**config.mk**
```make
export PLATFORM = asap7
export DESIGN_NAME = load_store_unit
export DESIGN_NICKNAME = d
export VERILOG_FILES = /design/src/rtl/lsu_pkg.sv /design/src/rtl/lsu_lane_mux.sv /design/src/rtl/load_store_unit.sv
export SDC_FILE = /design/constraint.sdc
export NUM_CORES = 1
export LEC_CHECK = 0
export ABC_AREA = 1
export BUFFER_PORTS_ARGS = -buffer_cell BUFx2_ASAP7_75t_R
export CORE_ASPECT_RATIO = 1.25
export CORE_MARGIN = 2.5
export CORE_UTILIZATION = 40
export CORNER = TC
export DETAILED_ROUTE_END_ITERATION = 8
export GPL_TIMING_DRIVEN = 0
export HOLD_SLACK_MARGIN = 10.0
export PLACE_DENSITY = 0.63
export SLEW_MARGIN = 20
export SYNTH_ARGS = -nofsm -noshare
export SYNTH_HDL_FRONTEND = slang
export SYNTH_HIERARCHICAL = 1
export SYNTH_MINIMUM_KEEP_SIZE = 0
export SYNTH_SLANG_ARGS = --single-unit
```
**constraint.sdc**
```tcl
# times in ps, capacitances in fF
create_clock -name clk -period 510 [get_ports clk]
set_input_delay 25.5 -clock clk [delete_from_list [all_inputs] [get_ports clk]]
set_output_delay 25.5 -clock clk [all_outputs]
set_load 2 [all_outputs]
```
**src/rtl/lsu_pkg.sv**
```systemverilog
// Shared encodings for the load/store unit: access sizes, FSM states and big-endian lane select.
package lsu_pkg;

    localparam logic [1:0] SZ_BYTE = 2'b00;
    localparam logic [1:0] SZ_HALF = 2'b01;
    localparam logic [1:0] SZ_WORD = 2'b10;

    typedef enum logic [1:0] {
        ST_IDLE   = 2'd0,
        ST_ACCESS = 2'd1,
        ST_MERGE  = 2'd2
    } lsuState_e;

    // Bit position of the lane's LSB inside the word; byte offset 0 is the most significant lane.
    function automatic logic [4:0] laneShift(input logic [1:0] size, input logic [1:0] offset);
        logic [4:0] shift;
        shift = 5'd0;
        case (size)
            SZ_BYTE: shift = {~offset, 3'b000};
            SZ_HALF: shift = {~offset[1], 4'b0000};
            default: shift = 5'd0;
        endcase
        return shift;
    endfunction

endpackage

```
**src/rtl/lsu_lane_mux.sv**
```systemverilog
// Lane steering: extracts and extends a load lane, and splices store data into a read word.
module lsu_lane_mux
    import lsu_pkg::*;
(
    input  logic [31:0] word,
    input  logic [1:0]  size,
    input  logic [1:0]  offset,
    input  logic        isUnsigned,
    input  logic [31:0] storeData,
    output logic [31:0] loadData,
    output logic [31:0] mergedData
);

    logic [4:0]  shift;
    logic [31:0] shifted;
    logic [31:0] mask;

    always_comb begin
        shift   = laneShift(size, offset);
        shifted = word >> shift;
        case (size)
            SZ_BYTE: begin
                loadData = {{24{~isUnsigned & shifted[7]}}, shifted[7:0]};
                mask     = 32'h0000_00ff << shift;
            end
            SZ_HALF: begin
                loadData = {{16{~isUnsigned & shifted[15]}}, shifted[15:0]};
                mask     = 32'h0000_ffff << shift;
            end
            default: begin
                loadData = word;
                mask     = 32'hffff_ffff;
            end
        endcase
        mergedData = (word & ~mask) | ((storeData << shift) & mask);
    end

endmodule

```
**src/rtl/load_store_unit.sv**
```systemverilog
// MEM-stage load/store unit driving a word-wide data memory; sub-word stores use read-modify-write.
// Define LSU_MISALIGN_TRAP_EN to flag misaligned half/word accesses instead of force-aligning them.
module load_store_unit
    import lsu_pkg::*;
#(
    parameter int unsigned ADDR_W = 32,
    parameter int unsigned DATA_W = 32
) (
    input  logic              clk,
    input  logic              reset,
    input  logic              in_valid,
    input  logic              in_mem_read,
    input  logic              in_mem_write,
    input  logic [1:0]        in_size,
    input  logic              in_unsigned,
    input  logic [ADDR_W-1:0] in_address,
    input  logic [DATA_W-1:0] in_store_data,
    input  logic [4:0]        in_rd,
    input  logic              in_reg_write,
    output logic              stall,
    output logic              memWrite,
    output logic [ADDR_W-1:0] mem_address,
    output logic [DATA_W-1:0] mem_write_data,
    input  logic [DATA_W-1:0] mem_read_data,
    output logic              wb_valid,
    output logic [DATA_W-1:0] wb_data,
    output logic [4:0]        wb_rd,
    output logic              wb_reg_write,
    output logic              wb_misaligned
);

    lsuState_e         state;
    logic              reqMemRead, reqMemWrite, reqUnsigned, reqRegWrite, reqMisaligned;
    logic [1:0]        reqSize, reqOffset;
    logic [ADDR_W-1:0] reqAddress;
    logic [DATA_W-1:0] reqStoreData, mergeBuf;
    logic [4:0]        reqRd;

    logic              inMisaligned;
    logic [1:0]        inOffset;
    logic              accept, reqLoad, reqWordStore, reqSubStore;
    logic [DATA_W-1:0] laneWord, loadData, mergedData;

    always_comb begin
`ifdef LSU_MISALIGN_TRAP_EN
        inOffset     = in_address[1:0];
        inMisaligned = (in_mem_read || in_mem_write) &&
                       ((in_size == SZ_HALF && in_address[0]) ||
                        (in_size == SZ_WORD && in_address[1:0] != 2'b00));
`else
        inMisaligned = 1'b0;
        case (in_size)
            SZ_BYTE: inOffset = in_address[1:0];
            SZ_HALF: inOffset = {in_address[1], 1'b0};
            default: inOffset = 2'b00;
        endcase
`endif
    end

    // A flagged misaligned request behaves like a bubble on the memory port.
    assign reqLoad      = reqMemRead && !reqMisaligned;
    assign reqWordStore = reqMemWrite && !reqMisaligned && !(reqSize == SZ_BYTE || reqSize == SZ_HALF);
    assign reqSubStore  = reqMemWrite && !reqMisaligned && (reqSize == SZ_BYTE || reqSize == SZ_HALF);

    assign stall          = (state == ST_ACCESS) && reqSubStore;
    assign accept         = in_valid && !stall;
    assign memWrite       = ((state == ST_ACCESS) && reqWordStore) || (state == ST_MERGE);
    assign mem_address    = {reqAddress[ADDR_W-1:2], 2'b00};
    assign mem_write_data = (state == ST_MERGE) ? mergedData : reqStoreData;
    assign laneWord       = (state == ST_MERGE) ? mergeBuf : mem_read_data;

    lsu_lane_mux u_laneMux (
        .word       (laneWord),
        .size       (reqSize),
        .offset     (reqOffset),
        .isUnsigned (reqUnsigned),
        .storeData  (reqStoreData),
        .loadData   (loadData),
        .mergedData (mergedData)
    );

    always_ff @(posedge clk or posedge reset) begin
        if (reset) begin
            state         <= ST_IDLE;
            reqMemRead    <= 1'b0;
            reqMemWrite   <= 1'b0;
            reqUnsigned   <= 1'b0;
            reqRegWrite   <= 1'b0;
            reqMisaligned <= 1'b0;
            reqSize       <= 2'b00;
            reqOffset     <= 2'b00;
            reqAddress    <= '0;
            reqStoreData  <= '0;
            reqRd         <= 5'd0;
            mergeBuf      <= '0;
            wb_valid      <= 1'b0;
            wb_data       <= '0;
            wb_rd         <= 5'd0;
            wb_reg_write  <= 1'b0;
            wb_misaligned <= 1'b0;
        end else begin
            if (accept) begin
                reqMemRead    <= in_mem_read;
                reqMemWrite   <= in_mem_write;
                reqUnsigned   <= in_unsigned;
                reqRegWrite   <= in_reg_write;
                reqMisaligned <= inMisaligned;
                reqSize       <= in_size;
                reqOffset     <= inOffset;
                reqAddress    <= in_address;
                reqStoreData  <= in_store_data;
                reqRd         <= in_rd;
            end
            if (state == ST_ACCESS && reqSubStore) begin
                mergeBuf <= mem_read_data;
            end

            // Every request retires to WB at the end of its ACCESS cycle, stores included.
            wb_valid <= (state == ST_ACCESS);
            if (state == ST_ACCESS) begin
                wb_rd         <= reqRd;
                wb_misaligned <= reqMisaligned;
                wb_reg_write  <= reqRegWrite && !reqMemWrite && !reqMisaligned;
                if (reqLoad) begin
                    wb_data <= loadData;
                end else if (reqMemRead || reqMemWrite) begin
                    wb_data <= '0;
                end else begin
                    wb_data <= DATA_W'(reqAddress);
                end
            end

            case (state)
                ST_IDLE:   state <= accept ? ST_ACCESS : ST_IDLE;
                ST_ACCESS: begin
                    if (reqSubStore) begin
                        state <= ST_MERGE;
                    end else begin
                        state <= accept ? ST_ACCESS : ST_IDLE;
                    end
                end
                ST_MERGE:  state <= accept ? ST_ACCESS : ST_IDLE;
                default:   state <= ST_IDLE;
            endcase
        end
    end

endmodule

```
# Word level (Yosys, flattened, before mapping)
# Index checks and enable logic that the tools add are counted.
# classes
n_addsub	0
n_mul	0
div_mod_pow	0
magnitude_cmp	0
eq_ne	4
n_shift	4
n_mux	11
bitwise_logic	9
n_reduce_logical	16
# ops
operator	count
$mux W32	4
$pmux W32 S2	2
$and A32 B32 Y32	2
$not A32 Y32	1
$or A32 B32 Y32	1
$shl A16 B5 Y32 const A	1
$shl A32 B5 Y32	1
$shl A8 B5 Y32 const A	1
$shr A32 B5 Y16	1
$pmux W5 S2	1
$pmux W2 S2	2
$eq A2 B1 Y1 const B	3
$logic_and A1 B1 Y1	6
$logic_not A2 Y1	3
$logic_not A1 Y1	3
$logic_or A1 B1 Y1	3
$and A1 B1 Y1	2
$eq A2 B2 Y1 const B	1
$mux W2	1
$not A1 Y1	2
$not A2 Y2	1
$reduce_or A2 Y1	1
$mux W1	1
# word_totals
reg_bits	150
latch_bits	0
ram_bits	0
mem_bits_ro	0
input_bits	110
out_inout_bits	106
elab_cells	59
mem_count	0

# Depth between registers and ports, before layout
# Gate-level depths: netlist of the first run.
# depth
word_depth	9
depth_mapped	14
mapped_depth_nobuf	12

# By module
# The synthesis of the first run kept the hierarchy.
# modules_own_cells
module	instances	cells_each	area_each_um2	seq_area_each_um2
load_store_unit	1	949	125.388	56.862
lsu_lane_mux	1	285	28.796	0.000

# Worst setup path after synthesis of the first run
# OpenSTA, ideal clock, no wires.
# synth_path
kind	register to register
start	reg state[1]
end	reg wb_data[30]
t_arrival_ps	398.0
required_ps	486.3
path_slack_ps	88.3
path_stages_with_launch	15
n_path_buf	3
cell_sequence	DFFASRHQNx1 INVx2 NAND2x1 BUFx2 BUFx2 AO21x1 INVx1 OAI21x1 NAND3x1 AOI21x1 NAND2x2 BUFx12f NAND3x2 AOI21x1 AOI21x1
# synth_between
elab_chain_cells	6
elab_cells_between_ends	8
cone_classes	2 x eq/ne; 1 x shift; 3 x mux; 2 x bitwise
# synth_lines
item	line_no	text
start: declaration	load_store_unit.sv:32	lsuState_e state;
start signal: assignment	load_store_unit.sv:134	ST_IDLE: state <= accept ? ST_ACCESS : ST_IDLE;
start signal: assignment	load_store_unit.sv:139	state <= accept ? ST_ACCESS : ST_IDLE;
start signal: assignment	load_store_unit.sv:142	ST_MERGE: state <= accept ? ST_ACCESS : ST_IDLE;
$eq A2 B2 Y1 *	load_store_unit.sv:70	assign laneWord = (state == ST_MERGE) ? mergeBuf : mem_read_data;
$mux W32 *	load_store_unit.sv:70	
via laneWord[15]	load_store_unit.sv:42	logic [DATA_W-1:0] laneWord, loadData, mergedData;
$shr A32 B5 Y16 *	lsu_lane_mux.sv:20	shifted = word >> shift;
$and A1 B1 Y1, on equally long branches	lsu_lane_mux.sv:27, lsu_lane_mux.sv:23	
$pmux W32 S2 *	lsu_lane_mux.sv:21	case (size)
via loadData[30]	load_store_unit.sv:42	
$mux W32 *	load_store_unit.sv:124	if (reqLoad) begin
end signal: assignment	load_store_unit.sv:125	wb_data <= loadData;
end signal: assignment	load_store_unit.sv:129	wb_data <= DATA_W'(reqAddress);
end: declaration	load_store_unit.sv:26	output logic [DATA_W-1:0] wb_data,
# The timed path passes the listed nets; every way through them passes the cells marked *.
# A chain may end at the register's enable or synchronous reset.

# Worst setup path after layout of the first run
# layout_path
start	reg state[1]
end	out mem_write_data[8]
# layout_between
elab_chain_cells	5
# layout_lines
item	line_no	text
$eq A2 B2 Y1	load_store_unit.sv:70	
$mux W32	load_store_unit.sv:70	
via laneWord[8]	load_store_unit.sv:42	
$and A32 B32 Y32	lsu_lane_mux.sv:35	mergedData = (word & ~mask) | ((storeData << shift) & mask);
$or A32 B32 Y32	lsu_lane_mux.sv:35	
via mergedData[8]	load_store_unit.sv:42	
$mux W32	load_store_unit.sv:69	assign mem_write_data = (state == ST_MERGE) ? mergedData : reqStoreData;
end: declaration	load_store_unit.sv:23	output logic [DATA_W-1:0] mem_write_data,
# The timed path passes the listed nets, and every way through them passes these cells.

==> results of run 1 <==
path summary, 6_finish.rpt:
check | startpoint | to | slack [ps] | cells past startpoint
setup / recovery | state[1] | mem_write_data[8] | 16 | 11
hold / removal | in_address[22] | reqAddress[22] | 15 | 6
setup reg to reg | state[1] | wb_data[30] | 33 | 14
hold reg to reg | mergeBuf[26] | mergeBuf[26] | 58 | 1
max in group asynchronous | reset | reqStoreData[9] | 408 | 7
min in group asynchronous | reset | reqAddress[11] | 23 | 6
flip-flops by register name, indices dropped and copies added, names as in the netlist:
name	flops
mergeBuf	32
reqAddress	32
reqStoreData	32
wb_data	32
reqRd	5
wb_rd	5
reqOffset	2
reqSize	2
state	2
reqMemRead	1
reqMemWrite	1
reqRegWrite	1
reqUnsigned	1
wb_reg_write	1
wb_valid	1
cell type report:
type	count	area, um^2
buffer	119	9.54
tie	153	6.69
multi-input combinational	795	80.3
clock buffer	24	6.47
sequential	150	56.9
timing repair buffer	549	41.1
inverter	168	7.48
fill	2202	164
tap	160	4.67
clock inverter	8	0.714
report_power, final:
part           switching, uW  internal, uW  total (uW)
logic                    383           272         655
registers               50.2           415         465
clock network            164           273         437
placed cells by master (no fill, tap or decap), types with 4 or more instances in the layout:
master,count
INVx2,4
DFFASRHQNx1,150
BUFx2,643
BUFx16f,16
OAI21x1,124
BUFx10,5
OA21x2,15
AND3x1,41
AOI21x1,73
NAND2x2,4
BUFx3,19
NOR2x2,4
INVx1,162
NAND3x2,11
OR3x1,33
NOR2x1,99
INVx4,5
AO21x1,109
NAND3x1,10
TIEHIx1,150
OAI22x1,21
NAND2x1,237
AND2x2,11
worst max-delay path, cell delays in order (launching register included):
cell	delay (ps)
DFFASRHQNx1	77
INVx3	30
NAND2x2	25
BUFx2	44
BUFx2	45
AO21x1	42
INVx1	17
NOR2x1	14
AO21x1	23
AND3x1	17
AO21x1	22
BUFx2	23
logic make-up (layout without fill, tap and decap cells):
logic type / count (synthesis) / in the layout / synth area share (%)
buffers and inverters: 287 / 868 / 11.0
and+or+nand+nor: 451 / 451 / 27.8
other: 2 / 153 / 0.0567
AOI/OAI and AO/OA: 344 / 344 / 24.2
DFF: 150 / 150 / 36.9
metal layers:
layer	global-route usage, %	vias to the layer above	wire length, um
M7	0	-	0
M6	0	0	0
M5	3.21	0	216
M4	4.10	149	541
M3	20.0	770	2410
M2	18.8	7203	1630
M1	-	5166	-
repair_timing:
| action | CTS | global route |
|---|---|---|
| endpoints found under the setup margin | 11 | 9 |
| setup buffers | 0 | 1 |
| hold buffers | 333 | 0 |
| hold endpoints to repair | 153 | 0 |
| resized for setup | 1 | 1 |
per-stage QoR:
stage          setup TNS (ps)  hold WS, ps  setup slack (ps)  util, %
2_1_floorplan               0         31.6              77.8        -
3_3_place_gp           -10488         49.8             -80.6     47.9
3_5_place_dp                0         43.7              4.63     48.2
4_1_cts                     0         10.1              3.78     56.6
5_1_grt                     0         11.0              5.21     56.6
6_report                    0         14.6              15.8     56.6
==> impl_metrics.json, run 1 <==
{
  "maxSlewViolCount": 0,
  "startpoint_type": "register",
  "netlist_area_um2": 154,
  "irDropWorstVdd_uv": 3060,
  "ys_seq_area_share_pct": 36.9,
  "fin_cells": 2126,
  "cp.arrival_ps": 469,
  "core_area_um2": 378,
  "power.density_nw_per_um2": 7280,
  "skew_ps": 5.90,
  "n_antenna_cell": 0,
  "hold_path_class": "in -> reg",
  "ys_ff_latch": 150,
  "detail_route.wirelength_um": 4800,
  "rsz0062_at_grt": "false",
  "syn_area_per_cell_um2": 0.125,
  "die_w_um": 22.6,
  "critPathRequiredTime_ps": 485,
  "ios": 216,
  "rows": 80,
  "drtIter0Drc": 159,
  "ctsHtreeMaxLevel": 4,
  "grt_overflow": 0,
  "grt_first_pass_wirelength_um": 7220,
  "synth_top_flop_cell": "DFFASRHQNx1",
  "grt_max_degree": 44,
  "max_slew_margin_pct": 60.2,
  "clk_pin_slew_ps": 14,
  "fin_crit_sh_pct": 96.9,
  "worstSetupPathType": "reg -> out",
  "yosysMostFrequentCell": "NAND2x1",
  "vias_per_cell": 6.25,
  "ys_types": 26,
  "grt_usage_pct": 9.48,
  "die_y_um": 27.0,
  "p_leak_uw": 0.154,
  "firstDrtPassIters": 4,
  "cts_buffer_depth": 2,
  "worst_pin_slew_ps": 127,
  "clock_latency_ps": 80,
  "die_area_um2": 608,
  "ant_nets": 0,
  "placedCellCount": 1760,
  "vias": 13300,
  "place_area_um2": 182,
  "synthArstFlopShare_pct": 100,
  "cp_max_fo": 10,
  "remaining_drc_errors": 0,
  "status": "finished, final reports clean",
  "critPathCaptureType": "primary output",
  "drv_cap": 0,
  "min_period_ps": 494,
  "syn_to_final_growth_pct": 38.7,
  "setup_viol": 0,
  "post_drt_wl_per_cell_um": 2.26,
  "grt_pass1_vias": 12700,
  "final_area_um2": 214,
  "cts_tree": "built",
  "netlist_top_cells_area": "DFFASRHQNx1 37%, NAND2x1 14%, OAI21x1 9.4%",
  "syn_inst": 1234,
  "synth_top_area_share_pct": 36.9,
  "drive_above_1_share_pct": 38.2,
  "gp_congestion": 0.629,
  "start_util_pct": 40.8,
  "cts_sinks": 150,
  "netlist_top_cells_count": "238 x NAND2x1, 163 x INVx1, 150 x DFFASRHQNx1, 124 x OAI21x1, 109 x AO21x1",
  "cts-buffers-inserted": 17,
  "fmax_mhz": 2020,
  "yosys_warnings": 33,
  "dp_hpwl_um": 3790,
  "final_nets": 2063,
  "cts_root_buf": "BUFx8",
  "total_power_uw": 1560,
  "synth_top_area_cell": "DFFASRHQNx1",
  "hold_viol": 0,
  "io_buffer_count": 212
}
Note: power is estimated with default switching activity, not from simulation.
==> inputs of run 2 (changes only) <==
==> constraint.sdc (replaced) <==
# times in ps, capacitances in fF
create_clock -name clk -period 630 [get_ports clk]
set_input_delay 31.5 -clock clk [delete_from_list [all_inputs] [get_ports clk]]
set_output_delay 31.5 -clock clk [all_outputs]
set_load 0.5 [all_outputs]
==> run 2 against run 1 <==
Compared with the run above:
- register-to-register slack better by 89 ps
- sequential share of layout area up 0.10 points
- clock skew is 0.092 ps lower
- wire length is 0.31% lower
- die area unchanged
- clock power shrank 19%
- power decreased by 21%
- utilization decreased by 0.22 points
- critical path depth stayed put
- design area decreased by 0.38%
- count of clock-buffer cells in the layout stayed put
- via count decreased by 0.56%
==> impl_metrics.json, run 2 (synthesis results as in run 1) <==
{
  "status": "finished, final reports clean",
  "layout_commonest_cell": "BUFx2",
  "grt_max_degree": 44,
  "n_antenna_cell": 0,
  "min_path_cells": 5,
  "remaining_drc_errors": 0,
  "clk_pin_slew_ps": 13,
  "cts-buffers-inserted": 17,
  "rows": 80,
  "die_area_um2": 608,
  "vias": 13200,
  "fmax_mhz": 1900,
  "grt_overflow": 0,
  "setup_viol": 0,
  "swShare_pct": 37.2,
  "placedCellCount": 1760,
  "register_area_um2": 56.9,
  "drive_above_1_share_pct": 37.8,
  "p_seq_share_pct": 30.5,
  "cts_buffer_depth": 2,
  "start_util_pct": 40.8,
  "die_y_um": 27.0,
  "power.density_nw_per_um2": 5790,
  "ant_nets": 0,
  "tns_ps": 0,
  "detail_route.wirelength_um": 4780,
  "post_drt_wl_per_cell_um": 2.26,
  "drtIter0Drc": 162,
  "fin_cells": 2116,
  "multi_input_area_um2": 80.3,
  "most-common-layout-cells": "634 x BUFx2, 238 x NAND2x1, 162 x INVx1, 150 x DFFASRHQNx1, 150 x TIEHIx1",
  "r2r_start": "state[1]",
  "final.fill_count": 2204,
  "worstSetupPathType": "reg -> out",
  "reg2reg_to": "wb_data[30]",
  "cp_max_fo": 10,
  "grt_pass1_vias": 12600,
  "cp.arrival_ps": 495,
  "grt_usage_pct": 9.44,
  "fin_crit_sh_pct": 83.6,
  "vias_per_cell": 6.24,
  "hp-start": "mem_read_data[27]",
  "p_int_uw": 775,
  "cts_root_buf": "BUFx8",
  "ctsHtreeMaxLevel": 4,
  "dp_hpwl_um": 3790,
  "gp_congestion": 0.629,
  "startpoint_type": "register",
  "skew_ps": 5.81,
  "cts_sinks": 150,
  "power.share.clock_pct": 28.7,
  "critPathCaptureType": "primary output",
  "maxSlewViolCount": 0,
  "firstDrtPassIters": 4,
  "syn_to_final_growth_pct": 38.2,
  "drt-m2-wl_um": 1630,
  "hold_viol": 0,
  "clock_latency_ps": 80,
  "min_period_ps": 526,
  "p_leak_uw": 0.153,
  "reg2reg_setup_slack_ps": 122,
  "cts_tree": "built",
  "max_slew_margin_pct": 60.1,
  "ios": 216,
  "hold_path_class": "in -> reg",
  "die_w_um": 22.6,
  "final_nets": 2053,
  "core_area_um2": 378,
  "p_comb_share_pct": 40.8,
  "io_buffer_count": 212,
  "m4RoutedLength_um": 540,
  "min_to": "mergeBuf[27]",
  "irDropWorstVdd_uv": 2470,
  "rsz0062_at_grt": "false",
  "reg2reg_depth": 14,
  "setup_ws_ps": 104,
  "dp_slack_ps": 125,
  "worst_pin_slew_ps": 128,
  "wl_m3_um": 2400,
  "critPathRequiredTime_ps": 599,
  "drv_cap": 0,
  "power_switching_uw": 460,
  "grt_first_pass_wirelength_um": 7190
}
[run 2: what timing repair did]
item / 4_1_cts / 5_1_grt
setup buffers: 0 / 0
resized for setup: 0 / 0
hold endpoints to repair: 138 / 2
hold buffers: 322 / 2
[run 2: worst max path at each step]
stage	startpoint	end	slack [ps]	cells after the start
floorplan	reset	mergeBuf[0]	192	1
global route	state[1]	mem_write_data[8]	92	11
finish	state[1]	mem_write_data[8]	104	11
global placement	reset	reqStoreData[1]	33	2
detailed placement	state[1]	wb_data[30]	125	14
CTS	state[1]	mem_write_data[8]	106	11
[run 2: final cells by class]
cell class,instances,area share (%)
multi-input cells,795,37.7
flip-flops and latches,150,26.7
repair buffers,539,19.0
plain buffers,119,4.48
inverters,168,3.50
tie cells,153,3.14
clock buffers,24,3.04
well taps,160,2.19
clock inverters,8,0.335
[run 2: power groups by stage]
stage                     combinational [uW]  clock [uW]  sequential, uW
final                                    504         355             376
after global routing                     531         367             380
after CTS                                506         356             376
after detailed placement                 468           0             381
after global placement                   463           0             382
after floorplan                          350           0             378
[run 2: worst max-delay path, stage by stage (launching register included)]
cell	delay [ps]
DFFASRHQNx1	79
INVx2	32
NAND2x1	46
BUFx2	53
BUFx2	46
AO21x1	42
INVx1	16
NOR2x1	13
AO21x1	18
AND3x1	24
AO21x1	17
BUFx2	19
[run 2: routing by layer]
metal / vias to the layer above / part of all wire, % / track usage (%)
M3: 749 / 50 / 19.8
M2: 7170 / 34 / 18.9
M6: 0 / 0 / 0
M1: 5146 / - / -
M7: - / 0 / 0
M4: 148 / 11 / 4.07
M5: 0 / 4.4 / 3.19
[run 2: stage by stage]
| step | cell area (um^2) | hold slack [ps] | util, % | total power (uW) |
|---|---|---|---|---|
| after floorplan | 161 | 37.6 | - | 728 |
| after global placement | 181 | 55.8 | 47.9 | 845 |
| after detailed placement | 182 | 49.7 | 48.2 | 849 |
| after CTS | 213 | 10.1 | 56.3 | 1240 |
| after global routing | 213 | 10.1 | 56.4 | 1280 |
| final | 213 | 14.2 | 56.4 | 1230 |
==> inputs of run 3 (changes only) <==
- ABC_AREA: 1 -> 0
- PLACE_DENSITY: 0.63 -> 0.66
- clock period: 630 -> 425 ps (I/O delays scaled with it)
==> run 3 against run 2 <==
Compared with the run above:
- clock skew is 0.34 ps lower
- via count is 4.4% higher
- power is 42% higher
- die area is 7.0% lower
- non-clock buffer count is 150 higher
- utilization is 5.1 points higher
==> impl_metrics.json, run 3 <==
{
  "status": "finished, final reports clean",
  "worst_pin_slew_ps": 99.3,
  "startpoint_type": "register",
  "ant_nets": 0,
  "netlist_top_cells_area": "DFFASRHQNx1 40%, AO21x1 11%, OA21x2 9.6%",
  "synthArstFlopShare_pct": 100,
  "clk_pin_slew_ps": 16,
  "grt_pass1_vias": 12000,
  "vias_per_cell": 6.54,
  "whs_ps": 20.1,
  "yosysMostFrequentCell": "AO21x1",
  "rsz0062_at_grt": "true",
  "drive_above_1_share_pct": 57.1,
  "dp_hpwl_um": 3520,
  "syn_inst": 1085,
  "max_slew_margin_pct": 69.0,
  "netlist_area_um2": 141,
  "die_area_um2": 566,
  "min_path_cells": 4,
  "clock_latency_ps": 88,
  "ys_ff_latch": 150,
  "maxSlewViolCount": 0,
  "io_buffer_count": 212,
  "skew_ps": 5.46,
  "remaining_drc_errors": 0,
  "gp_congestion": 0.604,
  "grt_first_pass_wirelength_um": 6900,
  "drtIter0Drc": 297,
  "cp.arrival_ps": 403,
  "cts_sinks": 150,
  "wl_m3_um": 2440,
  "die_y_um": 26.0,
  "total_power_uw": 1760,
  "ctsHtreeMaxLevel": 4,
  "final_area_um2": 211,
  "critPathCaptureType": "primary output",
  "synth_top_flop_cell": "DFFASRHQNx1",
  "cts_buffer_depth": 2,
  "ys_types": 34,
  "syn_to_final_growth_pct": 49.7,
  "irDropWorstVdd_uv": 4050,
  "grt_usage_pct": 9.74,
  "ios": 216,
  "start_util_pct": 41.1,
  "hold_viol": 0,
  "netlist_top_cells_count": "180 x AO21x1, 150 x DFFASRHQNx1, 133 x OA21x2, 125 x INVx1, 91 x BUFx2",
  "m4RoutedLength_um": 543,
  "core_area_um2": 342,
  "grt_overflow": 0,
  "power.density_nw_per_um2": 8340,
  "fin_cells": 2107,
  "layout_commonest_cell": "BUFx2",
  "die_w_um": 21.8,
  "place_area_um2": 168,
  "reg2reg_depth": 12,
  "placedCellCount": 1602,
  "synth_top_area_share_pct": 40.4,
  "cts-buffers-inserted": 17,
  "worstSetupPathType": "reg -> out",
  "cts_tree": "built",
  "cp_max_fo": 10,
  "grt_max_degree": 56,
  "final.fill_count": 1803,
  "final_nets": 2052,
  "yosys_warnings": 33,
  "synth_top_area_cell": "DFFASRHQNx1",
  "rows": 76,
  "min_period_ps": 425,
  "most-common-layout-cells": "727 x BUFx2, 163 x AO21x1, 150 x DFFASRHQNx1, 150 x TIEHIx1, 133 x OA21x2",
  "drt-m2-wl_um": 1630,
  "syn_area_per_cell_um2": 0.130,
  "drv_cap": 0,
  "p_leak_uw": 0.167,
  "fin_crit_sh_pct": 99.9,
  "critPathRequiredTime_ps": 404,
  "tns_ps": 0,
  "hold_path_class": "in -> reg",
  "detail_route.wirelength_um": 4880,
  "firstDrtPassIters": 4,
  "fmax_mhz": 2350,
  "cts_root_buf": "BUFx4",
  "post_drt_wl_per_cell_um": 2.31,
  "vias": 13800,
  "n_antenna_cell": 0,
  "setup_viol": 0,
  "ys_seq_area_share_pct": 40.4
}
[run 3: cells by family after synthesis]
family | Yosys count | synth area share (%)
AOI/OAI and AO/OA | 430 | 31.6
DFF | 150 | 40.4
buffers and inverters | 248 | 11.6
other | 2 | 0.0622
and+or+nand+nor | 255 | 16.3
[run 3: layout make-up]
type | count | area (um^2) | share of cell area, %
multi-input cells | 685 | 67.8 | 32.2
flip-flops and latches | 150 | 56.9 | 27.0
repair buffers | 688 | 52.4 | 24.9
plain buffers | 120 | 11.7 | 5.57
tie cells | 153 | 6.69 | 3.18
inverters | 127 | 5.69 | 2.70
well taps | 152 | 4.43 | 2.10
clock buffers | 23 | 4.30 | 2.04
clock inverters | 9 | 0.787 | 0.374
[run 3: worst paths after layout]
path | start | to | slack, ps
worst max register to register | state[0] | wb_data[23] | 7
worst max-delay path | reqSize[1] | mem_write_data[27] | 0.3
worst min-delay path | in_valid | state[0] | 20
max in group asynchronous | reset | reqStoreData[29] | 301
min in group asynchronous | reset | mergeBuf[21] | 22
worst min register to register | wb_data[9] | wb_data[9] | 57
[run 3: critical path: stages, from the launching register on]
cell	delay, ps
DFFASRHQNx1	64
INVx2	17
OR3x1	38
BUFx6f	25
BUFx6f	22
AND2x2	22
OR3x1	34
AO22x2	28
AND3x1	17
AO21x1	25
BUFx2	21
[run 3: timing repair]
action,in CTS,in global routing
setup endpoints to repair,63,41
pin swaps,12,17
gates cloned,0,2
endpoints found under the hold margin,183,106
setup buffers,18,14
resized for setup,44,25
hold buffers,332,106
[run 3: power by group]
group / internal, uW / leakage [uW] / switching, uW / total [uW]
sequential: 510 / 0.0278 / 69.4 / 579
clock: 216 / 0.00725 / 173 / 389
combinational: 449 / 0.132 / 339 / 788
total: 1180 / 0.167 / 581 / 1760
[run 3: layer usage]
| metal | vias to the layer above | global-route usage [%] | part of all wire, % |
|---|---|---|---|
| M7 | - | 0 | 0 |
| M3 | 957 | 20.4 | 50 |
| M6 | 0 | 0 | 0 |
| M2 | 7472 | 19.5 | 33 |
| M1 | 5195 | - | - |
| M4 | 166 | 3.69 | 11 |
| M5 | 0 | 3.82 | 5.4 |
[run 3: stage by stage]
| stage | setup slack [ps] | utilization (%) |
|---|---|---|
| 6_report | 0.340 | 61.5 |
| 5_1_grt | -19.3 | 61.5 |
| 4_1_cts | -8.11 | 58.4 |
| 3_5_place_dp | -72.4 | 49.1 |
| 3_3_place_gp | -69.5 | 48.9 |
| 2_1_floorplan | 2.77 | - |
